File: src/rtl/mem_port_arbiter.sv
// Round-robin arbiter that sequences a single-port memory for three requesters
// (fetch, load/store, host readback) using one request/acknowledge handshake.
module mem_port_arbiter #(
   parameter int RD_LAT = 3,
   parameter int ADDR_W = 16,
   parameter int DATA_W = 32
) (
   input  logic                  clk,
   input  logic                  rst_n,
   input  logic [2:0]            req,
   input  logic [2:0]            we,
   input  logic [3*ADDR_W-1:0]   addr_flat,
   input  logic [3*DATA_W-1:0]   wdata_flat,
   output logic [2:0]            ack,
   output logic [DATA_W-1:0]     rdata,
   output logic [1:0]            grant_id,
   output logic                  busy,
   output logic                  mem_en,
   output logic                  mem_ren,
   output logic                  mem_wen,
   output logic [ADDR_W-1:0]     mem_addr,
   output logic [DATA_W-1:0]     mem_din,
   input  logic [DATA_W-1:0]     mem_dout
);

   localparam int CNT_W = (RD_LAT > 1) ? $clog2(RD_LAT) : 1;
   localparam logic [CNT_W-1:0] CNT_LAST = CNT_W'(RD_LAT - 1);

   typedef enum logic [1:0] {IDLE, ACCESS, DONE} state_t;

   state_t            state;
   logic [1:0]        last;
   logic [CNT_W-1:0]  count;
   logic [1:0]        cand1;
   logic [1:0]        cand2;
   logic [1:0]        winner;
   logic [ADDR_W-1:0] sel_addr;
   logic [DATA_W-1:0] sel_wdata;
   logic              sel_we;

   function automatic logic [1:0] next_port(input logic [1:0] p);
      return (p == 2'd2) ? 2'd0 : p + 2'd1;
   endfunction

   // Search order starts just after the last winner; the last winner itself is tried last.
   assign cand1 = next_port(last);
   assign cand2 = next_port(cand1);

   always_comb begin
      winner = last;
      if (req[cand1]) begin
         winner = cand1;
      end else if (req[cand2]) begin
         winner = cand2;
      end
   end

   assign sel_addr  = addr_flat[int'(winner)*ADDR_W +: ADDR_W];
   assign sel_wdata = wdata_flat[int'(winner)*DATA_W +: DATA_W];
   assign sel_we    = we[winner];

   always_ff @(posedge clk or negedge rst_n) begin
      if (!rst_n) begin
         state    <= IDLE;
         last     <= 2'd2;
         count    <= '0;
         ack      <= '0;
         rdata    <= '0;
         grant_id <= '0;
         busy     <= 1'b0;
         mem_en   <= 1'b0;
         mem_ren  <= 1'b0;
         mem_wen  <= 1'b0;
         mem_addr <= '0;
         mem_din  <= '0;
      end else begin
         case (state)
            IDLE: begin
               if (req != 3'b000) begin
                  mem_addr <= sel_addr;
                  mem_din  <= sel_wdata;
                  mem_en   <= 1'b1;
                  mem_ren  <= ~sel_we;
                  mem_wen  <= sel_we;
                  grant_id <= winner;
                  busy     <= 1'b1;
                  last     <= winner;
                  count    <= '0;
                  state    <= ACCESS;
               end
            end
            ACCESS: begin
               // A write completes after one enabled cycle; a read waits out the memory latency.
               if (mem_wen) begin
                  mem_en  <= 1'b0;
                  mem_wen <= 1'b0;
                  ack     <= 3'b001 << grant_id;
                  state   <= DONE;
               end else if (count == CNT_LAST) begin
                  rdata   <= mem_dout;
                  mem_en  <= 1'b0;
                  mem_ren <= 1'b0;
                  ack     <= 3'b001 << grant_id;
                  state   <= DONE;
               end else begin
                  count <= count + 1'b1;
               end
            end
            DONE: begin
               ack   <= '0;
               busy  <= 1'b0;
               state <= IDLE;
            end
            default: state <= IDLE;
         endcase
      end
   end

endmodule

File: config.mk
export PLATFORM = ihp-sg13g2
export DESIGN_NAME = mem_port_arbiter
export DESIGN_NICKNAME = d
export VERILOG_FILES = /design/src/rtl/mem_port_arbiter.sv
export SDC_FILE = /design/constraint.sdc
export NUM_CORES = 1
export LEC_CHECK = 0
export BUFFER_PORTS_ARGS = -buffer_cell sg13g2_buf_2
export CAP_MARGIN = 25
export CORE_ASPECT_RATIO = 0.6
export CORE_MARGIN = 35
export CORE_UTILIZATION = 42
export DETAILED_ROUTE_END_ITERATION = 8
export PLACE_DENSITY = 0.78
export SYNTH_ARGS = -nofsm -noshare
export SYNTH_HDL_FRONTEND = slang
export SYNTH_SLANG_ARGS = --single-unit
File: constraint.sdc
create_clock -name clk -period 1.1 [get_ports clk]
set_input_delay 0.22 -clock clk [delete_from_list [all_inputs] [get_ports clk]]
set_output_delay 0.22 -clock clk [all_outputs]
set_load 0.005 [all_outputs]
Yosys cells after proc, flatten, opt, wreduce, memory -nomap -nowiden
Index checks and enable logic that the tools add are counted.
Word-level totals
  word-level logic and storage cells: 78
  output and inout port bits: 89
  bits in registers: 95
Operators by class
  bitwise gates (word level): 2
  muxes and demuxes: 31
  reductions and logical operators: 14
  equality and inequality tests: 10
  add/subtract/negate cells: 3
  magnitude comparators: 3
  shift operators: 3
Operators with widths (count)
  $shiftx 96x8->32: 1
  $shiftx 48x7->16: 1
  $mux 2: 10
  $reduce_and 2->1: 5
  $lt 2x3->1 const B: 3
  $mux 1: 9
  $eq 2x2->1 const B: 4
  $ne 2x2->1 const B: 4
  $pmux 1 s2: 4
  $pmux 2 s2: 2
  $reduce_and 4->1: 2
  $add 2x1->2 const B: 3
  $bmux 1 s2: 3
  $mux 3: 2
  $pmux 3 s2: 1
  $reduce_and 3->1: 2
  $reduce_bool 2->1: 3
  $ne 3x3->1 const B: 1
  $reduce_bool 3->1: 1
  $shl 1x2->3 const A: 1
  $eq 2x1->1 const B: 1
  $logic_not 2->1: 1
  $not 1->1: 2

Logic depth before layout (Yosys ltp)
Gate-level depths: netlist of run 1.
  word-level depth: 13
  depth in mapped cells: 9
  depth with buffers taken out: 5

Worst setup path before layout of run 1
No wires, ideal clock.
  kind: input to register
  start: in req[2]
  end: reg mem_din[21]
  arrival time: 0.999 ns
  setup time: 0.120 ns
  slack: -0.020 ns
  stages: 7
  cells stage by stage: a21o_1 > a22oi_1 > buf_1 > buf_2 > mux2_1 > a22oi_1 > nand2_1
On the way
  word-level cells in the longest chain between the ends: 5
  elaborated cells between the ends (all ways): 9
  those cells by class: shift: 1; mux: 6; reduce/logical: 2
RTL lines
  start, declared: RTL line 10  | input logic [2:0] req,
  $bmux 1 s2: RTL line 53  | end else if (req[cand2]) begin
  $mux 1 (implied by the code): RTL line 53
  $mux 2: RTL line 53
  $mux 2: RTL line 51  | if (req[cand1]) begin
  $shiftx 96x8->32: RTL line 59  | assign sel_wdata = wdata_flat[int'(winner)*DATA_W +: DATA_W];
  end signal, assigned: RTL line 81  | mem_din <= sel_wdata;
  end, declared: RTL line 22  | output logic [DATA_W-1:0] mem_din,
Several ways; a longest one is shown, not always the timed one. The select of a mux whose other input is x is not followed.
A chain may end at the register's enable or synchronous reset.

Worst setup path in the final report of run 1
  start: reg last[1]
  end: reg mem_din[8]
On the way
  word-level cells in the longest chain between the ends: 9
  elaborated cells between the ends (all ways): 13
  those cells by class: add/sub: 2; eq/ne: 2; shift: 1; mux: 8
RTL lines
  start, declared: RTL line 32  | logic [1:0] last;
  start signal, assigned: RTL line 87  | last <= winner;
  $add 2x1->2 / $eq 2x2->1 (equally long branches): RTL line 42  | return (p == 2'd2) ? 2'd0 : p + 2'd1;
  $mux 2: RTL line 42
  $add 2x1->2 / $eq 2x2->1 (equally long branches): RTL line 42
  $mux 2: RTL line 42
  $bmux 1 s2: RTL line 53
  $mux 1 (implied by the code): RTL line 53
  $mux 2: RTL line 53
  $mux 2 *: RTL line 51
  $shiftx 96x8->32 *: RTL line 59
Every way passes the cells marked *; elsewhere a longest branch is shown, timed or not. The select of a mux whose other input is x is not followed.

==> qor.txt, run 1 <==
YOSYS
----------------------------------------------------------------------------------
Top cells by area in the synthesized netlist                          dfrbpq_1, mux2_1, nand2_1
Yosys synthesis warning count                                                    1
Gate Count Post-Synth                                                          414
Summed instance area of the synthesized netlist                         8180 sq um
Portion of synthesized cell area occupied by the leading cell type           56.3%
Biggest area consumer among synthesized cells                             dfrbpq_1
Mean instance size in the synthesized netlist                           19.8 sq um
Sequential cell area fraction in the yosys report                            56.3%
Synth unique cells                                                              25
Synthesis-stage register bit count                                              94
Number of nets produced by synthesis                                           598

PLACEMENT
----------------------------------------------------------------------------------
HPWL after DPL                                                             24.3 mm
# placed instances                                                             740
# port buffers                                                                 272
Placed instance area                                                   11400 sq um
Worst slack after detailed placement                                       -236 ps
Routability congestion estimate                                              0.626

POWER
----------------------------------------------------------------------------------
Sequential fraction of design power                                          44.5%
Static leakage                                                              485 nW
Largest voltage drop on the vdd net                                       44100 uV
Pwr/cell area                                                         1350 nW/um^2
Relative contribution of combinational cells to total power                  36.7%
Part of the power in the clock network                                       18.9%
Internal Pwr Total                                                         12.7 mW
Overall power after layout                                                 16.9 mW
Switching power                                                            4.28 mW
Sw Ratio                                                                     25.3%

DRT
----------------------------------------------------------------------------------
Top routing layer in use                                                    Metal4
DR pass1 iterations                                                              4
First-iteration detailed-routing DRC count                                     265
Total via count after detailed routing                                        4408
Length of routed wiring on Metal2                                          15.8 mm
Remaining number of nets flagged by the antenna check after routing              0
Number of design rule violations left after detail routing                       0
Drt via density                                                               5.69
Total length of routed Metal4 wires                                    729 microns
Amount of wire on Metal3 after detailed routing                            11.8 mm
Wire length after detailed routing                                         28.3 mm
Routed wire length per instance                                       36.6 microns

CLOCKING
----------------------------------------------------------------------------------
Deepest clock path buffer count                                                  2
Number of CTS-inserted buffers                                                  17
Clock tree from TritonCTS                                                     done
Sinks on the clock net                                                          94
Clock-pin slew on the worst setup and hold paths                             30 ps
H-tree lvl count                                                                 4
Clock tree root driver cell                                                  buf_8
Number of hold buffers added after CTS                                           0
Source-to-sink clock delay at the later pin of the worst-skew pair          290 ps

SETUP PATH
----------------------------------------------------------------------------------
Worst setup slack for register-to-register paths                           -180 ps
Largest fanout of any net on the critical path                                   6
Number of cell instances on the worst register-to-register path                  7
Required time at the endpoint of the critical path                         1260 ps
Endpoint of the lowest-slack register-to-register path                mem_din[8]$_DFFE_PN0P_
Setup crit start kind                                                     register
Worst EP arrival                                                           1440 ps
Crit path kind                                                             reg2reg
Critical Path End Type                                                    register
Source of the worst register-to-register timing path                  last[1]$_DFFE_PN1P_

FLOORPLAN
----------------------------------------------------------------------------------
Number of rows in the core area                                                 27
Effective utilization at floorplan                                           44.6%
Number of primary I/O pins                                                     273
Core Footprint                                                         18400 sq um
Tapcell count                                                                    0
Overall die area                                                       44600 sq um
Horiz. Die Dim                                                         250 microns
Die Height                                                             178 microns

GLOBAL ROUTE
----------------------------------------------------------------------------------
Initial antenna violation count                                                  0
Maximum number of pins on one net before global-route repair                    17
Vias in the first global route                                                4731
Total global routing overflow                                                    0
Global-route wire length before repair                                     38.7 mm
Gr usage total                                                               8.08%

TIMING
----------------------------------------------------------------------------------
Worst slack on hold paths                                                  86.7 ps
Number of setup violations in the final report                                  50
Minimum setup slack in the final design                                    -182 ps
Number of max-fanout violations in the final report                              1
Worst slew pin tran                                                         267 ps
Setup repair after global routing missed its margin                           true
Post-Route Setup TNS                                                      -4920 ps
Share of the cycle needed by the critical path after routing                  117%
Slew Limit Fails                                                                 0
Headroom to the max-slew limit                                               89.3%
Achievable clock frequency                                               0.780 GHz
Min cycle time layout                                                      1280 ps
Worst-case clock skew                                                      6.32 ps
Endpoints failing hold                                                           0

WORST HOLD PATH
----------------------------------------------------------------------------------
Worst hold path depth                                                            3
Hold-critical path endpoint                                           mem_din[25]$_DFFE_PN0P_
Hold Crit Start                                                       wdata_flat[89]
Type of the most critical hold path                                         in2reg

STATUS
----------------------------------------------------------------------------------
Violated checks                                                       max-fanout violations, negative setup slack
Outcome                                                               finished with violations

FINAL LAYOUT
----------------------------------------------------------------------------------
Area growth from synthesis to layout                                         52.8%
Fraction of final layout cells sized beyond drive strength 1                 45.4%
Post-layout net count                                                          959
Final non-filler cell area                                             12500 sq um
Fraction of the core area covered by cells at the end of the flow            68.1%
Non-filler cells in the finished layout                                        775
Number of antenna diodes                                                         0

FLOW RUN
----------------------------------------------------------------------------------
Count of maximum capacitance violations                                          0

[cell usage after synthesis]
cell type  number
nor2b_1         1
buf_8           1
nor2_1          6
nand2_1       102
nand4_1         1
nor3_1          4
a22oi_1        55
o21ai_1         5
buf_2          15
inv_2           1
nand3_1         2
a21o_1          3
inv_4           1
nand3b_1        1
buf_4           3
mux2_1         83
and2_1          3
dfrbpq_1       94
nor4_1          1
nor3_2          1
nand2b_1        4
inv_1           6
buf_1          12
or3_1           2
a21oi_1         7
[placed cells by master (no fill, tap or decap), drive strengths merged]
master and instances:
nor4 1, nand3b 1, a21o 3, or3 2, inv 10, mux2 83
buf 390, nand4 1, nand3 2, nor3 5, a21oi 7, nor2 6
o21ai 5, nor2b 1, a22oi 55, and2 3, dfrbpq 94, nand2 102
nand2b 4
[cell type report]
type                            instances  area (sq um)
Timing Repair Buffer                  373          3830
Inverter                                8          50.8
Clock inverter                          2          10.9
Fill cell                             860          5860
Sequential cell                        94          4610
Multi-Input combinational cell        281          3260
Clock buffer                           17           749
[logic make-up (layout without fill, tap and decap cells)]
| logic type | after synthesis | after routing | synth area share [%] |
|---|---|---|---|
| muxes | 83 | 83 | 18.4 |
| DFF | 94 | 94 | 56.3 |
| and+or+nand+nor | 128 | 128 | 12.1 |
| buffers and inverters | 39 | 400 | 4.17 |
| AOI/OAI and AO/OA | 70 | 70 | 9.09 |
[power by group through the flow]
| stage | logic [mW] | registers (mW) | clock network (mW) |
|---|---|---|---|
| after CTS | 6.16 | 7.53 | 3.25 |
| after detailed placement | 5.87 | 7.53 | 0 |
| final | 6.21 | 7.53 | 3.20 |
| after global placement | 5.68 | 7.50 | 0 |
| after global routing | 6.72 | 7.65 | 3.37 |
| after floorplan | 2.79 | 7.45 | 0 |
[worst max path at each step]
| stage | start | endpoint | slack, ps | depth (start not counted) |
|---|---|---|---|---|
| after floorplan | req[2] | mem_din[21]$_DFFE_PN0P_ | -20 | 7 |
| after global placement | req[2] | mem_din[23]$_DFFE_PN0P_ | -170 | 8 |
| after detailed placement | req[2] | mem_addr[10]$_DFFE_PN0P_ | -240 | 8 |
| after CTS | grant_id[0]$_DFFE_PN0P_ | mem_din[8]$_DFFE_PN0P_ | -130 | 7 |
| after global routing | grant_id[0]$_DFFE_PN0P_ | mem_din[8]$_DFFE_PN0P_ | -220 | 7 |
| final | last[1]$_DFFE_PN1P_ | mem_din[8]$_DFFE_PN0P_ | -180 | 7 |
[sequential cells by signal, indices dropped and copies added, names as in the netlist, 2 cells and up]
name      flops
rdata        32
count         2
state         2
grant_id      2
mem_addr     16
ack           3
mem_din      32
[metal layers]
metal	vias to the layer above	global-route usage [%]
Metal4	0	0
Metal2	2071	20.7
Metal1	2253	-
Metal3	84	12.5
Metal5	-	0
[critical path, stage by stage, from the launching register on]
cell and delay, ps:
dfrbpq_2 190, a21o_1 110, a22oi_1 220, buf_8 160, buf_16 80, mux2_1 150, a22oi_1 130, nand2_1 100
[what timing repair did]
action	CTS	global route
pin swaps	21	25
setup endpoints to repair	73	66
cloned	0	0
gates resized for setup	22	7
setup buffers	8	8
(Power assumes the default switching activity.)
==> run 2: changes to the inputs <==
--- a/config.mk
+++ b/config.mk
@@ -11,6 +11,7 @@
 export CORE_MARGIN = 35
 export CORE_UTILIZATION = 42
 export DETAILED_ROUTE_END_ITERATION = 8
+export HOLD_SLACK_MARGIN = 0.1
 export PLACE_DENSITY = 0.78
 export SYNTH_ARGS = -nofsm -noshare
 export SYNTH_HDL_FRONTEND = slang
==> qor.txt, run 2 (same netlist as run 1, synthesis figures left out) <==
STATUS
----------------------------------------------------------------------------------
Outcome                                                               finished with violations   unchanged
Violated checks                                                       max-fanout violations, negative setup slack   unchanged

TIMING
----------------------------------------------------------------------------------
Achievable clock frequency                                               0.773 GHz   was 0.780 GHz
Number of max-fanout violations in the final report                              1   unchanged
Headroom to the max-slew limit                                               89.6%   was 89.3%
Min cycle time layout                                                      1290 ps   was 1280 ps
Endpoints failing hold                                                           0   unchanged
Slew Limit Fails                                                                 0   unchanged
Number of setup violations in the final report                                  50   unchanged
Share of the cycle needed by the critical path after routing                  118%   was 117%
Minimum setup slack in the final design                                    -194 ps   was -182 ps
Worst slew pin tran                                                         261 ps   was 267 ps
Worst slack on hold paths                                                   119 ps   was 86.7 ps
Setup repair after global routing missed its margin                           true   unchanged
Worst-case clock skew                                                      6.75 ps   was 6.32 ps

DRT
----------------------------------------------------------------------------------
Total length of routed Metal4 wires                                    994 microns   was 729 microns
Length of routed wiring on Metal2                                          17.4 mm   was 15.8 mm
Amount of wire on Metal3 after detailed routing                            12.1 mm   was 11.8 mm
Wire length after detailed routing                                         30.5 mm   was 28.3 mm
Number of design rule violations left after detail routing                       0   unchanged
Remaining number of nets flagged by the antenna check after routing              0   unchanged
DR pass1 iterations                                                              5   was 4
Drt via density                                                               5.73   was 5.69
First-iteration detailed-routing DRC count                                     216   was 265
Total via count after detailed routing                                        4803   was 4408
Routed wire length per instance                                       36.4 microns   was 36.6 microns
Top routing layer in use                                                    Metal4   unchanged

GLOBAL ROUTE
----------------------------------------------------------------------------------
Total global routing overflow                                                    0   unchanged
Global-route wire length before repair                                     41.4 mm   was 38.7 mm
Vias in the first global route                                                5011   was 4731
Gr usage total                                                               8.59%   was 8.08%
Maximum number of pins on one net before global-route repair                    17   unchanged
Initial antenna violation count                                                  0   unchanged

SETUP PATH
----------------------------------------------------------------------------------
Critical path buffers and inverters                                              2   unchanged
Setup crit start kind                                                     register   unchanged
Source of the worst register-to-register timing path                  last[1]$_DFFE_PN1P_   unchanged
Number of cell instances on the worst register-to-register path                  7   unchanged
Worst EP arrival                                                           1450 ps   was 1440 ps
Maximum cell stage delay along the critical path                            220 ps   about the same
Cell mode on critical path                                                 a22oi_1   unchanged
Slowest CP cell                                                            a22oi_1   unchanged
Worst setup slack for register-to-register paths                           -190 ps   was -180 ps
Critical Path End Type                                                    register   unchanged
Cell family with most CP delay                                        compound AO/OA/AOI/OAI gates   unchanged
Required time at the endpoint of the critical path                         1260 ps   about the same
Endpoint of the lowest-slack register-to-register path                mem_din[8]$_DFFE_PN0P_   unchanged
Critical path cell sequence                                           a21o_1 > a22oi_1 > buf_8 > buf_16 > mux2_1 > a22oi_1 > nand2_1   unchanged
Largest fanout of any net on the critical path                                   6   unchanged
Crit path kind                                                             reg2reg   unchanged

CLOCKING
----------------------------------------------------------------------------------
Deepest clock path buffer count                                                  2   unchanged
Clock-pin slew on the worst setup and hold paths                             30 ps   about the same
Clock tree from TritonCTS                                                     done   unchanged
Sinks on the clock net                                                          94   unchanged
Source-to-sink clock delay at the later pin of the worst-skew pair          290 ps   about the same
Clock tree root driver cell                                                  buf_8   unchanged
Number of CTS-inserted buffers                                                  17   unchanged
H-tree lvl count                                                                 4   unchanged

FLOW RUN
----------------------------------------------------------------------------------
Count of maximum capacitance violations                                          0   unchanged

POWER
----------------------------------------------------------------------------------
Pwr/cell area                                                         1270 nW/um^2   was 1350 nW/um^2
Overall power after layout                                                 17.3 mW   was 16.9 mW
Relative contribution of combinational cells to total power                  38.0%   was 36.7%
Switching power                                                            4.42 mW   was 4.28 mW
Sequential fraction of design power                                          43.6%   was 44.5%
Static leakage                                                              447 nW   was 485 nW
Internal Pwr Total                                                         12.9 mW   was 12.7 mW
Part of the power in the clock network                                       18.5%   was 18.9%
Largest voltage drop on the vdd net                                       39500 uV   was 44100 uV
Sw Ratio                                                                     25.5%   was 25.3%

FINAL LAYOUT
----------------------------------------------------------------------------------
Largest registers                                                     mem_din: 32 flops, rdata: 32 flops, mem_addr: 16 flops   unchanged
Area growth from synthesis to layout                                         66.9%   was 52.8%
Number of fillers in the final layout                                          739   was 860
Most common library cell in the layout ignoring fill and taps                buf_2   unchanged
Leading cell types in the layout, fill and taps excluded              buf_2, nand2_1, dfrbpq_1   unchanged
Fraction of final layout cells sized beyond drive strength 1                 43.4%   was 45.4%
Number of antenna diodes                                                         0   unchanged
Sequential cell area in the final layout                                4610 sq um   about the same
Post-layout net count                                                         1022   was 959
Footprint of the multi-input gates                                      3280 sq um   was 3260 sq um

FLOORPLAN
----------------------------------------------------------------------------------
Horiz. Die Dim                                                         250 microns   unchanged
Number of primary I/O pins                                                     273   unchanged
Core Footprint                                                         18400 sq um   unchanged
Effective utilization at floorplan                                           44.6%   unchanged
Tapcell count                                                                    0   unchanged
Overall die area                                                       44600 sq um   unchanged
Die Height                                                             178 microns   unchanged
Number of rows in the core area                                                 27   unchanged

WORST HOLD PATH
----------------------------------------------------------------------------------
Type of the most critical hold path                                         in2reg   unchanged
Hold Crit Start                                                       wdata_flat[95]   was wdata_flat[89]
Hold-critical path endpoint                                           mem_din[31]$_DFFE_PN0P_   was mem_din[25]$_DFFE_PN0P_
Worst hold path depth                                                            3   unchanged

PLACEMENT
----------------------------------------------------------------------------------
Worst slack after detailed placement                                       -236 ps   unchanged
# port buffers                                                                 272   unchanged
Routability congestion estimate                                              0.626   unchanged
HPWL after DPL                                                             24.3 mm   unchanged

## run 2: changes by cell type in the layout (fill, tap and decap cells not counted), sizes merged
cell,change
dlygate4sd3,+61
buf,+2
## run 2: area by class of cell
| class | instances | share of cell area (%) |
|---|---|---|
| Sequential cell | 94 | 33.7 |
| Clock inverter | 2 | 0.0797 |
| Multi-Input combinational cell | 281 | 24.0 |
| Timing Repair Buffer | 436 | 36.3 |
| Clock buffer | 17 | 5.48 |
| Inverter | 8 | 0.372 |
## run 2: worst max path at each step
stage / startpoint / endpoint / slack, ps / cells after the start
detailed placement: req[2] / mem_addr[10]$_DFFE_PN0P_ / -240 / 8
floorplan: req[2] / mem_din[21]$_DFFE_PN0P_ / -20 / 7
global route: grant_id[0]$_DFFE_PN0P_ / mem_addr[10]$_DFFE_PN0P_ / -230 / 7
CTS: grant_id[0]$_DFFE_PN0P_ / mem_din[8]$_DFFE_PN0P_ / -130 / 7
global placement: req[2] / mem_din[23]$_DFFE_PN0P_ / -170 / 8
finish: last[1]$_DFFE_PN1P_ / mem_din[8]$_DFFE_PN0P_ / -190 / 7
## run 2: worst min-delay path, delay by kind of cell
family	cells	cell delay, ps
buffers and inverters	1	60
and+or+nand+nor	2	90
## run 2: what timing repair did
item                       CTS  global route
hold buffers                56             5
pin swaps                   21            30
setup buffers                8            11
resized for setup           22            25
hold endpoints to repair    56             5
setup endpoints to repair   73            67
## run 2: metal layers
layer,global-route usage (%),vias up
Metal1,-,2382
Metal2,23.1,2301
Metal3,12.4,120
Metal4,0.0292,0
Metal5,0,-
## run 2: metrics by stage
stage	cells	TNS [ps]	utilization, %	cell area (sq um)
finish	838	-5180	74.4	13700
global route	838	-7980	74.4	13700
CTS	823	-3680	72.6	13300
detailed placement	740	-10440	62.2	11400
global placement	738	-7390	62.1	11400
floorplan	414	-861	-	8180
## run 2: power by group through the flow
stage	Clock (mW)	Combinational, mW	Sequential (mW)
after CTS	3.25	6.28	7.53
after global placement	0	5.68	7.50
after floorplan	0	2.79	7.45
final	3.19	6.57	7.55
after global routing	3.36	7.07	7.66
after detailed placement	0	5.87	7.53
